### src/rtl/cafe_pkg.sv
// Shared constants for the coffee-machine datapath: controller strobe and condition bit
// positions, plus the drink-select encoding.
package cafe_pkg;

  localparam int unsigned CTRL_CLR_CREDIT  = 0;
  localparam int unsigned CTRL_LOAD_SEL    = 1;
  localparam int unsigned CTRL_DEDUCT      = 2;
  localparam int unsigned CTRL_START_TIMER = 3;
  localparam int unsigned CTRL_WATER       = 4;
  localparam int unsigned CTRL_COFFEE      = 5;
  localparam int unsigned CTRL_MILK        = 6;
  localparam int unsigned CTRL_CHANGE_STEP = 7;

  localparam int unsigned COND_AFFORD       = 0;
  localparam int unsigned COND_SEL_VALID    = 1;
  localparam int unsigned COND_DONE         = 2;
  localparam int unsigned COND_CHANGE_AVAIL = 3;
  localparam int unsigned COND_CANCEL       = 4;
  localparam int unsigned COND_FAULT        = 5;

  typedef enum logic [1:0] {
    DrinkNone = 2'd0,
    Drink1    = 2'd1,
    Drink2    = 2'd2,
    Drink3    = 2'd3
  } drink_sel_e;

endpackage

### src/rtl/cafe_sync_edge.sv
// Two-flop synchronizer with a registered rising-edge pulse, one lane per bit.
module cafe_sync_edge #(
  parameter int unsigned Width = 1
) (
  input  logic             clk_i,
  input  logic             rst_ni,
  input  logic [Width-1:0] async_i,
  output logic [Width-1:0] level_o,
  output logic [Width-1:0] rise_o
);

  logic [Width-1:0] sync1_q, sync1_d;
  logic [Width-1:0] sync2_q, sync2_d;
  logic [Width-1:0] rise_q, rise_d;

  always_comb begin
    sync1_d = async_i;
    sync2_d = sync1_q;
    rise_d  = sync1_q & ~sync2_q;
  end

  always_ff @(posedge clk_i or negedge rst_ni) begin
    if (!rst_ni) begin
      sync1_q <= '0;
      sync2_q <= '0;
      rise_q  <= '0;
    end else begin
      sync1_q <= sync1_d;
      sync2_q <= sync2_d;
      rise_q  <= rise_d;
    end
  end

  assign level_o = sync2_q;
  assign rise_o  = rise_q;

endmodule

### src/rtl/maquina_cafe_datapath.sv
// Coffee-machine datapath: credit, drink select, dispense timer and fault under controller strobes.
// Optional cancel latch built when CAFE_CANCEL_EN is defined.
module maquina_cafe_datapath
  import cafe_pkg::*;
#(
  parameter int unsigned CREDIT_W    = 12,
  parameter int unsigned TIMER_W     = 8,
  parameter int unsigned COIN_A      = 100,
  parameter int unsigned COIN_B      = 500,
  parameter int unsigned CHANGE_UNIT = 100,
  parameter int unsigned PRICE1      = 300,
  parameter int unsigned PRICE2      = 400,
  parameter int unsigned PRICE3      = 500,
  parameter int unsigned TIME1       = 40,
  parameter int unsigned TIME2       = 60,
  parameter int unsigned TIME3       = 80
) (
  input  logic                clk,
  input  logic                rst,
  input  logic [7:0]          ctrl,
  input  logic [1:0]          coin_in,
  input  logic [1:0]          sel_in,
  input  logic                cancel_in,
  output logic [5:0]          cond,
  output logic [CREDIT_W-1:0] credit,
  output logic                water,
  output logic                coffee,
  output logic                milk,
  output logic                change_out
);

  localparam int unsigned CW = CREDIT_W + 2;
  localparam logic [CW-1:0] CreditMax = {2'b00, {CREDIT_W{1'b1}}};

  function automatic logic [CW-1:0] price_of(input drink_sel_e s);
    case (s)
      Drink1:  price_of = CW'(PRICE1);
      Drink2:  price_of = CW'(PRICE2);
      Drink3:  price_of = CW'(PRICE3);
      default: price_of = '0;
    endcase
  endfunction

  function automatic logic [TIMER_W-1:0] time_of(input drink_sel_e s);
    case (s)
      Drink1:  time_of = TIMER_W'(TIME1);
      Drink2:  time_of = TIMER_W'(TIME2);
      Drink3:  time_of = TIMER_W'(TIME3);
      default: time_of = '0;
    endcase
  endfunction

  logic [1:0] coin_lvl_unused;
  logic [1:0] coin_rise;
  logic [1:0] sel_sync;
  logic [1:0] sel_rise_unused;
  logic       cancel_rise;

  cafe_sync_edge #(.Width(2)) u_sync_coin (
    .clk_i   (clk),
    .rst_ni  (rst),
    .async_i (coin_in),
    .level_o (coin_lvl_unused),
    .rise_o  (coin_rise)
  );

  cafe_sync_edge #(.Width(2)) u_sync_sel (
    .clk_i   (clk),
    .rst_ni  (rst),
    .async_i (sel_in),
    .level_o (sel_sync),
    .rise_o  (sel_rise_unused)
  );

`ifdef CAFE_CANCEL_EN
  logic cancel_lvl_unused;

  cafe_sync_edge #(.Width(1)) u_sync_cancel (
    .clk_i   (clk),
    .rst_ni  (rst),
    .async_i (cancel_in),
    .level_o (cancel_lvl_unused),
    .rise_o  (cancel_rise)
  );
`else
  logic cancel_in_unused;
  assign cancel_in_unused = cancel_in;
  assign cancel_rise      = 1'b0;
`endif

  logic [CREDIT_W-1:0] credit_q, credit_d;
  drink_sel_e          sel_q, sel_d;
  logic [TIMER_W-1:0]  timer_q, timer_d;
  logic                armed_q, armed_d;
  logic                done_q, done_d;
  logic                fault_q, fault_d;
  logic                cancel_q, cancel_d;
  logic [5:0]          cond_q, cond_d;
  logic [2:0]          act_q, act_d;
  logic                change_q, change_d;

  logic [CW-1:0] coin_sum, gross, price, deduct_amt, change_amt, net;
  logic          deduct_skip, change_ok, forfeit;

  always_comb begin
    coin_sum = '0;
    if (coin_rise[0]) coin_sum = coin_sum + CW'(COIN_A);
    if (coin_rise[1]) coin_sum = coin_sum + CW'(COIN_B);
    gross = {2'b00, credit_q} + coin_sum;
    price = price_of(sel_q);

    deduct_amt  = '0;
    change_amt  = '0;
    deduct_skip = 1'b0;
    change_ok   = 1'b0;
    forfeit     = 1'b0;

    if (ctrl[CTRL_DEDUCT] && (sel_q != DrinkNone)) begin
      if (gross < price) deduct_skip = 1'b1;
      else               deduct_amt  = price;
    end
    if (ctrl[CTRL_CHANGE_STEP]) begin
      if ({2'b00, credit_q} >= CW'(CHANGE_UNIT)) begin
        change_ok  = 1'b1;
        change_amt = CW'(CHANGE_UNIT);
      end else begin
        forfeit = 1'b1;
      end
    end

    // A forfeited remainder is dropped, but coins landing that same cycle are still credited.
    net = forfeit ? coin_sum : (gross - deduct_amt - change_amt);

    fault_d = fault_q | deduct_skip;
    if (net[CW-1]) begin
      credit_d = '0;
    end else if (net > CreditMax) begin
      credit_d = '1;
      fault_d  = 1'b1;
    end else begin
      credit_d = net[CREDIT_W-1:0];
    end

    cancel_d = cancel_q | cancel_rise;

    if (ctrl[CTRL_CLR_CREDIT]) begin
      credit_d  = '0;
      fault_d   = 1'b0;
      cancel_d  = 1'b0;
      change_ok = 1'b0;
    end
    change_d = change_ok;

    sel_d = ctrl[CTRL_LOAD_SEL] ? drink_sel_e'(sel_sync) : sel_q;

    timer_d = timer_q;
    done_d  = done_q;
    armed_d = armed_q;
    if (ctrl[CTRL_START_TIMER]) begin
      timer_d = time_of(sel_q);
      done_d  = 1'b0;
      armed_d = 1'b1;
    end else begin
      if (timer_q != '0) timer_d = timer_q - 1'b1;
      // armed covers both the 1->0 step and a zero-length start
      if (armed_q && (timer_q <= TIMER_W'(1))) begin
        done_d  = 1'b1;
        armed_d = 1'b0;
      end
    end

    cond_d = '0;
    cond_d[COND_AFFORD]       = (sel_d != DrinkNone) && ({2'b00, credit_d} >= price_of(sel_d));
    cond_d[COND_SEL_VALID]    = (sel_d != DrinkNone);
    cond_d[COND_DONE]         = done_d;
    cond_d[COND_CHANGE_AVAIL] = ({2'b00, credit_d} >= CW'(CHANGE_UNIT));
    cond_d[COND_CANCEL]       = cancel_d;
    cond_d[COND_FAULT]        = fault_d;

    act_d = ctrl[CTRL_MILK:CTRL_WATER] & {3{~fault_d}};
  end

  always_ff @(posedge clk or negedge rst) begin
    if (!rst) begin
      credit_q <= '0;
      sel_q    <= DrinkNone;
      timer_q  <= '0;
      armed_q  <= 1'b0;
      done_q   <= 1'b0;
      fault_q  <= 1'b0;
      cancel_q <= 1'b0;
      cond_q   <= '0;
      act_q    <= '0;
      change_q <= 1'b0;
    end else begin
      credit_q <= credit_d;
      sel_q    <= sel_d;
      timer_q  <= timer_d;
      armed_q  <= armed_d;
      done_q   <= done_d;
      fault_q  <= fault_d;
      cancel_q <= cancel_d;
      cond_q   <= cond_d;
      act_q    <= act_d;
      change_q <= change_d;
    end
  end

  assign cond       = cond_q;
  assign credit     = credit_q;
  assign water      = act_q[0];
  assign coffee     = act_q[1];
  assign milk       = act_q[2];
  assign change_out = change_q;

endmodule

### config.mk
export PLATFORM = ihp-sg13g2
export DESIGN_NAME = maquina_cafe_datapath
export DESIGN_NICKNAME = d
export VERILOG_FILES = /design/src/rtl/cafe_pkg.sv /design/src/rtl/cafe_sync_edge.sv /design/src/rtl/maquina_cafe_datapath.sv
export SDC_FILE = /design/constraint.sdc
export NUM_CORES = 1
export LEC_CHECK = 0
export BUFFER_PORTS_ARGS = -buffer_cell sg13g2_buf_4
export CAP_MARGIN = 20
export CELL_PAD_IN_SITES_DETAIL_PLACEMENT = 0
export CELL_PAD_IN_SITES_GLOBAL_PLACEMENT = 1
export CORE_MARGIN = 24
export CORE_UTILIZATION = 51
export DETAILED_ROUTE_END_ITERATION = 7
export GPL_TIMING_DRIVEN = 0
export PLACE_DENSITY_LB_ADDON = 0.1
export SLEW_MARGIN = 10
export SYNTH_ARGS = -nofsm -noshare
export SYNTH_HDL_FRONTEND = slang
export SYNTH_HIERARCHICAL = 1
export SYNTH_SLANG_ARGS = --single-unit
### constraint.sdc
create_clock -name clk -period 6.65 [get_ports clk]
set_input_delay 0.665 -clock clk [delete_from_list [all_inputs] [get_ports clk]]
set_output_delay 0.665 -clock clk [all_outputs]
set_load 0.1 [all_outputs]
==> impl_metrics.py, run 1 <==
metrics = {
    "setup_path": {
        "critPathMaxFanout": 8,
        "required_ps": 6740,
        "worst-r2r-setup-slack_ps": 2560,
        "reg2reg_from": "credit[2]",
        "reg2reg_depth": 24,
        "critPathLaunchType": "flop",
        "r2r_end": "cond[3]",
        "worst-setup-path-type": "flop to flop",
        "cp-end-kind": "flop",
        "critical_path_arrival_ps": 4180,
    },
    "floorplanning": {
        "die_h_microns": 160,
        "nWellTaps": 0,
        "ios": 37,
        "die-area_sq_um": 25600,
        "die_x_microns": 160,
        "core_region_area_sq_um": 11800,
        "rows": 28,
        "initial_core_util_pct": 54.0,
    },
    "clocking": {
        "root_buffer": "buf_4",
        "h-tree-depth": 3,
        "ctsResizeCount": 0,
        "cts_sinks": 42,
        "cts_made_buffers": 9,
        "clock_latency_ps": 220,
        "ctsLongestPathBuffers": 2,
        "path_clk_slew_ps": 40,
        "cts_setup_buffers": 0,
        "cts_tree": "built",
        "cts_hold_buffers": 0,
    },
    "yosys": {
        "synth_warnings": 5,
        "synth_area_sq_um": 6390,
        "syn_area_per_cell_sq_um": 13.2,
        "syn_nets": 498,
        "netlist_instances": 483,
    },
    "placed_design": {
        "placed_area_sq_um": 7050,
        "dp_hpwl_microns": 11800,
        "io_buffers": 32,
        "gp_congestion": 0.499,
    },
    "power_and_ir_drop": {
        "ir_drop_mv": 4.24,
        "power_frac_seq_pct": 29.4,
        "pwr-share-comb_pct": 63.2,
        "p_int_mw": 0.804,
        "switching_power_mw": 0.661,
        "clkPwrFrac_pct": 7.3,
        "p_total_mw": 1.47,
        "p_per_area_nw_per_um2": 203,
        "p_leak_nw": 327,
        "swShare_pct": 45.1,
    },
    "global_route": {
        "antenna_found_initial": 0,
        "grt_start_max_net_pins": 9,
        "grt_pass1_wl_microns": 23000,
        "first_global_vias": 3635,
        "gr-usage-all-layers_pct": 7.57,
        "overflow": 0,
    },
    "run_status": {
        "outcome": "completed",
    },
    "hold_path": {
        "hold_class": "flop to flop",
        "hold_end": "u_sync_sel/level_o[0]",
        "whs_path_depth": 0,
        "hold_path_startpoint": "u_sync_sel/sync1_q[0]",
    },
    "timing": {
        "maxSlewHeadroom_pct": 81.2,
        "drv_slew": 0,
        "setup_viol": 0,
        "skew_ps": 3.55,
        "min_period_over_period_pct": 61.4,
        "hold_viol": 0,
        "fin_crit_ps": 4090,
        "fmax_mhz": 245,
        "rsz0062_at_grt": "false",
        "drv_fanout": 0,
        "tightest_slew_ps": 472,
        "fin_setup_tns_ps": 0,
    },
    "detailed_routing": {
        "dr_wl_metal3_microns": 6500,
        "ant_nets": 0,
        "drcViolationCount": 0,
        "wl_microns": 14300,
        "vias": 3687,
        "metal4_length_microns": 427,
        "drt_iter0_markers": 289,
        "vias_per_cell": 6.62,
        "metal2_length_microns": 7360,
        "first_pass_iters": 4,
        "wl_per_cell_microns": 25.7,
    },
    "finish": {
        "fillers": 649,
        "design_area_sq_um": 7220,
        "fin_nets": 568,
        "area_growth_pct": 12.9,
        "layout_common_cells": "buf_1 (45), nor2_1 (45), a21oi_1 (43), buf_4 (43), nand2_1 (43)",
        "layout-drive-gt1-share_pct": 11.8,
        "antenna_cells": 0,
    },
    "job": {
        "max-cap-violations": 0,
    },
}
==> metal layers <==
layer	global-route usage (%)	share of wire [%]	up-vias
Metal1	-	-	1887
Metal2	18.8	51	1680
Metal3	12.1	45	116
Metal4	0.139	3.0	4
Metal5	0	0.077	-
==> worst max path at each step <==
stage / from / endpoint / slack (ps) / cells after the start
finish: credit[2] / cond[3] / 2560 / 24
global route: credit[2] / cond[3] / 2180 / 24
CTS: credit[2] / cond[3] / 2570 / 24
detailed placement: credit[2] / cond[3] / 2590 / 24
global placement: u_sync_coin/rise_o[0] / cond[3] / 3070 / 18
floorplan: credit[5] / cond[3] / 3380 / 17
==> power by group through the flow <==
| stage | logic (mW) | registers, mW | clock network (mW) |
|---|---|---|---|
| after floorplan | 0.594 | 0.531 | 0 |
| after global placement | 0.880 | 0.434 | 0 |
| after detailed placement | 0.908 | 0.436 | 0 |
| after CTS | 0.912 | 0.432 | 0.110 |
| after global routing | 1.01 | 0.436 | 0.121 |
| final | 0.927 | 0.432 | 0.107 |
==> flip-flops by register name (all words and copies together) (netlist names) <==
signal               flops
u_sync_coin/level_o      2
credit                  12
armed_q                  1
cond                     5
sel_q                    2
act_q                    3
timer_q                  8
u_sync_coin/sync1_q      2
u_sync_sel/level_o       2
u_sync_coin/rise_o       2
change_out               1
u_sync_sel/sync1_q       2
==> layout make-up <==
| class | instances | area [sq um] | share of cell area [%] |
|---|---|---|---|
| multi-input cells | 384 | 3850 | 53.3 |
| clock buffers | 9 | 131 | 1.81 |
| plain buffers | 34 | 359 | 4.98 |
| repair buffers | 59 | 660 | 9.15 |
| inverters | 22 | 120 | 1.66 |
| flip-flops and latches | 42 | 2060 | 28.5 |
| clock inverters | 6 | 32.7 | 0.452 |
| tie cells | 1 | 7.26 | 0.101 |
==> metrics by stage <==
stage,utilization [%],hold WS (ps),setup WS [ps],cells
2_1_floorplan,-,184,3380,483
3_3_place_gp,57.9,185,3070,515
3_5_place_dp,59.6,184,2590,542
4_1_cts,61.0,195,2570,557
5_1_grt,61.0,202,2180,557
6_report,61.0,194,2560,557
==> worst max-delay path, cell delays in order (launching register included) <==
cell and delay [ps]:
dfrbpq_1 200, buf_8 90, buf_1 160, a21o_1 160
nor4_1 200, nor2_1 70, a221oi_1 290, buf_2 170
buf_1 200, and2_1 160, a221oi_1 80, buf_2 110
buf_1 140, a21oi_1 220, a22oi_1 120, buf_2 120
a22oi_1 190, a221oi_1 150, or4_1 250, buf_2 110
buf_1 140, o21ai_1 120, o21ai_1 80, a221oi_1 270
nand4_1 150
No activity file was read; power rests on OpenSTA's default activity.
==> run 2, diff against run 1 <==
Settings changed: CORE_UTILIZATION 51 to 47.
Clock period 6.65 ns to 3.9 ns, I/O delays scaled along.
==> impl_metrics.py, run 2 (synthesis gave the netlist of run 1 again) <==
metrics = {
    "detailed_routing": {
        "first_pass_iters": 5,
        "ant_nets": 0,
        "wl_microns": 14800,
        "drt_iter0_markers": 304,
        "drcViolationCount": 0,
        "wl_per_cell_microns": 25.4,
        "vias": 3794,
        "vias_per_cell": 6.52,
    },
    "clocking": {
        "cts_tree": "built",
        "h-tree-depth": 3,
        "ctsLongestPathBuffers": 2,
        "path_clk_slew_ps": 40,
        "cts_sinks": 42,
        "cts_made_buffers": 9,
        "clock_latency_ps": 230,
        "root_buffer": "buf_4",
    },
    "finish": {
        "multi_input_area_sq_um": 3900,
        "layout_common_cells": "buf_1 (56), buf_4 (43), nand2_1 (43)",
        "design_area_sq_um": 7470,
        "final_common_cell": "buf_1",
        "antenna_cells": 0,
        "fin_nets": 593,
        "area_growth_pct": 16.8,
        "fin_cells": 582,
        "largest_register_ffs": 12,
        "ff_latch_area_sq_um": 2060,
        "layout-drive-gt1-share_pct": 14.9,
        "fillers": 780,
    },
    "timing": {
        "maxSlewHeadroom_pct": 86.2,
        "fin_crit_ps": 3640,
        "hold_viol": 0,
        "fin_setup_tns_ps": 0,
        "fmax_mhz": 275,
        "setup_viol": 0,
        "min_period_over_period_pct": 93.3,
        "hold-worst-slack_ps": 200,
        "tightest_slew_ps": 346,
        "drv_slew": 0,
        "drv_fanout": 0,
        "skew_ps": 2.52,
    },
    "power_and_ir_drop": {
        "p_per_area_nw_per_um2": 346,
        "p_leak_nw": 388,
        "ir_drop_mv": 4.56,
        "p_total_mw": 2.59,
    },
    "run_status": {
        "outcome": "completed",
    },
    "placed_design": {
        "dp_cells": 542,
        "dp_hpwl_microns": 12000,
        "io_buffers": 32,
        "placed_area_sq_um": 7050,
        "gp_congestion": 0.493,
    },
    "floorplanning": {
        "rows": 30,
        "die_h_microns": 165,
        "initial_core_util_pct": 48.5,
        "ios": 37,
        "nWellTaps": 0,
        "die-area_sq_um": 27100,
        "core_region_area_sq_um": 13200,
        "die_x_microns": 165,
    },
    "global_route": {
        "grt_pass1_wl_microns": 23200,
        "overflow": 0,
        "grt_start_max_net_pins": 9,
        "antenna_found_initial": 0,
        "first_global_vias": 3666,
        "gr-usage-all-layers_pct": 7.52,
    },
    "hold_path": {
        "hold_class": "flop to flop",
        "hold_path_startpoint": "u_sync_sel/sync1_q[0]",
        "hold_end": "u_sync_sel/level_o[0]",
        "whs_path_depth": 0,
    },
    "job": {
        "max-cap-violations": 0,
    },
    "setup_path": {
        "reg2reg_from": "credit[4]",
        "cp-end-kind": "flop",
        "worst-r2r-setup-slack_ps": 260,
        "critPathMaxFanout": 8,
        "cpLargestDelayFamily": "compound AO/OA/AOI/OAI gates",
        "worst-path-buf-inv": 9,
        "critical_path_arrival_ps": 3730,
        "worst-setup-path-type": "flop to flop",
        "reg2reg_depth": 24,
        "critPathLaunchType": "flop",
        "path_cells": "buf_8 -> buf_1 -> a21o_1 -> and4_1 -> nor4_2 -> buf_1 -> buf_1 -> a21oi_1 -> or3_1 -> a221oi_1 -> buf_2 -> buf_2 -> nand2_1 -> a221oi_1 -> buf_2 -> nor3_2 -> buf_1 -> a221oi_1 -> mux2_1 -> o21ai_1 -> nand4_1 -> a221oi_1 -> buf_2 -> nand4_1",
        "r2r_end": "cond[3]",
        "slowest_stage": "or3_1",
        "cpPeakStageDelay_ps": 240,
        "required_ps": 3990,
    },
}
==> run 2: changes by cell type in the layout (fill, tap and decap cells not counted), sizes merged <==
cell / before / now
buf: 102 / 127
==> run 2: timing repair <==
action,4_1_cts,5_1_grt
setup buffers,8,17
setup endpoints to repair,2,7
gates resized for setup,2,14
hold buffers,0,0
endpoints found under the hold margin,0,0
pin swaps,6,11
==> run 2: stage by stage <==
stage	util (%)	setup WS, ps
6_report	56.7	260
5_1_grt	56.7	-8.53
4_1_cts	55.4	9.71
3_5_place_dp	53.6	-212
3_3_place_gp	52.1	302
2_1_floorplan	-	631
==> run 2: worst max path at each step <==
stage                   end  cells past startpoint  slack, ps                   from
detailed placement  cond[3]                     24       -210              credit[2]
global route        cond[3]                     25         -9              credit[4]
floorplan           cond[3]                     17        630              credit[5]
finish              cond[3]                     24        260              credit[4]
CTS                 cond[3]                     24         10              credit[2]
global placement    cond[3]                     18        300  u_sync_coin/rise_o[0]
==> run 2: where the power goes <==
| part | switching [mW] | total, mW | internal, mW |
|---|---|---|---|
| combinational | 1.02 | 1.66 | 0.646 |
| sequential | 0.0422 | 0.737 | 0.695 |
| clock | 0.0957 | 0.185 | 0.0893 |
==> run 2: final cells by class <==
| class | instances | share of cell area, % |
|---|---|---|
| Clock buffer | 9 | 1.75 |
| Sequential cell | 42 | 27.5 |
| Inverter | 22 | 1.60 |
| Tie cell | 1 | 0.0972 |
| Buffer | 34 | 4.81 |
| Multi-Input combinational cell | 384 | 52.1 |
| Clock inverter | 6 | 0.437 |
| Timing Repair Buffer | 84 | 11.6 |
==> run 2: layer usage <==
metal | share of wire [%] | up-vias | track usage (%) | routed length (microns)
Metal1 | - | 1936 | - | -
Metal2 | 50 | 1725 | 18.8 | 7380
Metal3 | 45 | 133 | 11.8 | 6620
Metal4 | 5.4 | 0 | 0.305 | 797
Metal5 | 0 | - | 0 | 0
==> run 3, diff against run 2 <==
Settings changed: CORE_UTILIZATION 47 to 51, TNS_END_PERCENT set to 50.
Clock period 3.9 ns to 4.31 ns, I/O delays scaled along.
==> impl_metrics.py, run 3 (synthesis gave the netlist of run 1 again) <==
metrics = {
    "setup_path": {
        "cpPeakStageDelay_ps": 300,
        "cpMostUsedCell": "a221oi_1",
        "critical_path_arrival_ps": 4030,
        "slowest_stage": "a221oi_1",
        "cp-end-kind": "flop",
        "path_cells": "buf_8 -> buf_1 -> a21o_1 -> nor4_1 -> nor2_1 -> a221oi_1 -> buf_2 -> buf_2 -> buf_1 -> and2_1 -> a221oi_1 -> buf_2 -> buf_1 -> a221oi_1 -> nor3_1 -> nor3_2 -> a221oi_1 -> or4_1 -> buf_2 -> buf_1 -> o21ai_1 -> o21ai_1 -> a221oi_1 -> nand4_1",
        "required_ps": 4400,
        "critPathMaxFanout": 8,
        "critPathLaunchType": "flop",
        "cpLargestDelayFamily": "compound AO/OA/AOI/OAI gates",
        "worst-path-buf-inv": 9,
        "worst-setup-path-type": "flop to flop",
    },
    "power_and_ir_drop": {
        "ir_drop_mv": 6.53,
        "p_per_area_nw_per_um2": 313,
        "p_total_mw": 2.28,
        "pwr-share-comb_pct": 63.6,
        "switching_power_mw": 1.03,
        "p_int_mw": 1.26,
        "power_frac_seq_pct": 29.2,
        "p_leak_nw": 322,
        "swShare_pct": 44.9,
        "clkPwrFrac_pct": 7.2,
    },
    "detailed_routing": {
        "ant_nets": 0,
        "vias_per_cell": 6.56,
        "first_pass_iters": 6,
        "vias": 3706,
        "drcViolationCount": 0,
        "highest_layer": "Metal4",
        "dr_wl_metal3_microns": 6550,
        "metal4_length_microns": 497,
        "metal2_length_microns": 7380,
        "drt_iter0_markers": 306,
        "wl_microns": 14400,
        "wl_per_cell_microns": 25.5,
    },
    "clocking": {
        "clock_latency_ps": 220,
        "cts_sinks": 42,
        "cts_tree": "built",
        "h-tree-depth": 3,
        "path_clk_slew_ps": 40,
        "cts_hold_buffers": 0,
        "root_buffer": "buf_4",
        "ctsLongestPathBuffers": 2,
        "cts_made_buffers": 9,
    },
    "placed_design": {
        "gp_congestion": 0.499,
        "dp_slack_ps": 246,
        "dp_hpwl_microns": 11800,
        "io_buffers": 32,
    },
    "floorplanning": {
        "ios": 37,
        "nWellTaps": 0,
        "core_region_area_sq_um": 11800,
        "rows": 28,
        "die_x_microns": 160,
        "die_h_microns": 160,
        "initial_core_util_pct": 54.0,
        "die-area_sq_um": 25600,
    },
    "global_route": {
        "first_global_vias": 3635,
        "gr-usage-all-layers_pct": 7.57,
        "grt_pass1_wl_microns": 23000,
        "grt_start_max_net_pins": 9,
        "overflow": 0,
        "antenna_found_initial": 0,
    },
    "finish": {
        "fin_nets": 576,
        "fillers": 652,
        "largest_register_ffs": 12,
        "final_common_cell": "buf_1",
        "layout_common_cells": "buf_1 (50), nor2_1 (45), buf_4 (43), nand2_1 (43)",
        "layout-drive-gt1-share_pct": 12.6,
        "antenna_cells": 0,
        "final_util_pct": 61.6,
        "area_growth_pct": 14.1,
    },
    "timing": {
        "drv_fanout": 0,
        "setup_viol": 0,
        "hold-worst-slack_ps": 194,
        "hold_viol": 0,
        "drv_slew": 0,
        "skew_ps": 2.72,
        "fin_ws_ps": 372,
        "fin_crit_ps": 3940,
        "maxSlewHeadroom_pct": 84.8,
        "fin_setup_tns_ps": 0,
        "tightest_slew_ps": 381,
        "min_period_over_period_pct": 91.4,
        "fmax_mhz": 254,
    },
    "run_status": {
        "outcome": "completed",
    },
    "hold_path": {
        "hold_class": "flop to flop",
    },
    "job": {
        "max-cap-violations": 0,
    },
}
## run 3: cell types whose count changed in the layout (fill, tap and decap cells not counted), sizes merged
cell  change
buf      -17
## run 3: layout make-up
cell class	count	area, sq um	area share [%]
buffer	34	359	4.92
clock inverter	6	32.7	0.448
timing repair buffer	67	724	9.92
multi-input combinational	384	3870	53.0
clock buffer	9	131	1.79
sequential	42	2060	28.2
tie	1	7.26	0.0995
inverter	22	120	1.64
## run 3: worst register-to-register path: cells and delay by family, from the launching register on
family	cells	stage delay, ps
AND/OR/NAND/NOR	7	1150
AO/OA/AOI/OAI	8	1310
flip-flops	1	200
buffers and inverters	9	1160
## run 3: power by group through the flow
stage | Combinational, mW | Clock [mW] | Sequential (mW)
after floorplan | 0.916 | 0 | 0.820
after global placement | 1.36 | 0 | 0.670
after detailed placement | 1.40 | 0 | 0.672
after CTS | 1.41 | 0.170 | 0.666
after global routing | 1.58 | 0.186 | 0.672
final | 1.45 | 0.165 | 0.666
## run 3: repair_timing
item	CTS	global route
setup endpoints to repair	0	2
endpoints found under the hold margin	0	0
resized for setup	0	2
setup buffers	0	8
## run 3: per-layer routing
metal | global-route usage [%] | vias up
Metal2 | 18.8 | 1691
Metal1 | - | 1903
Metal5 | 0 | -
Metal4 | 0.139 | 0
Metal3 | 12.1 | 112
## run 3: final timing paths
| check | slack [ps] | cells after the start | endpoint | startpoint |
|---|---|---|---|---|
| max reg2reg | 370 | 24 | cond[3] | credit[2] |
| min | 190 | 0 | u_sync_sel/level_o[0] | u_sync_sel/sync1_q[0] |
| max | 370 | 24 | cond[3] | credit[2] |
| max in group asynchronous | 3430 | 3 | credit[9] | rst |
| min reg2reg | 190 | 0 | u_sync_sel/level_o[0] | u_sync_sel/sync1_q[0] |
| min in group asynchronous | 520 | 2 | u_sync_coin/rise_o[1] | rst |
## run 3: through the flow
step | std cells | area, sq um
after detailed placement | 542 | 7050
final | 565 | 7300
after floorplan | 483 | 6390
after CTS | 557 | 7220
after global routing | 565 | 7300
after global placement | 515 | 6860
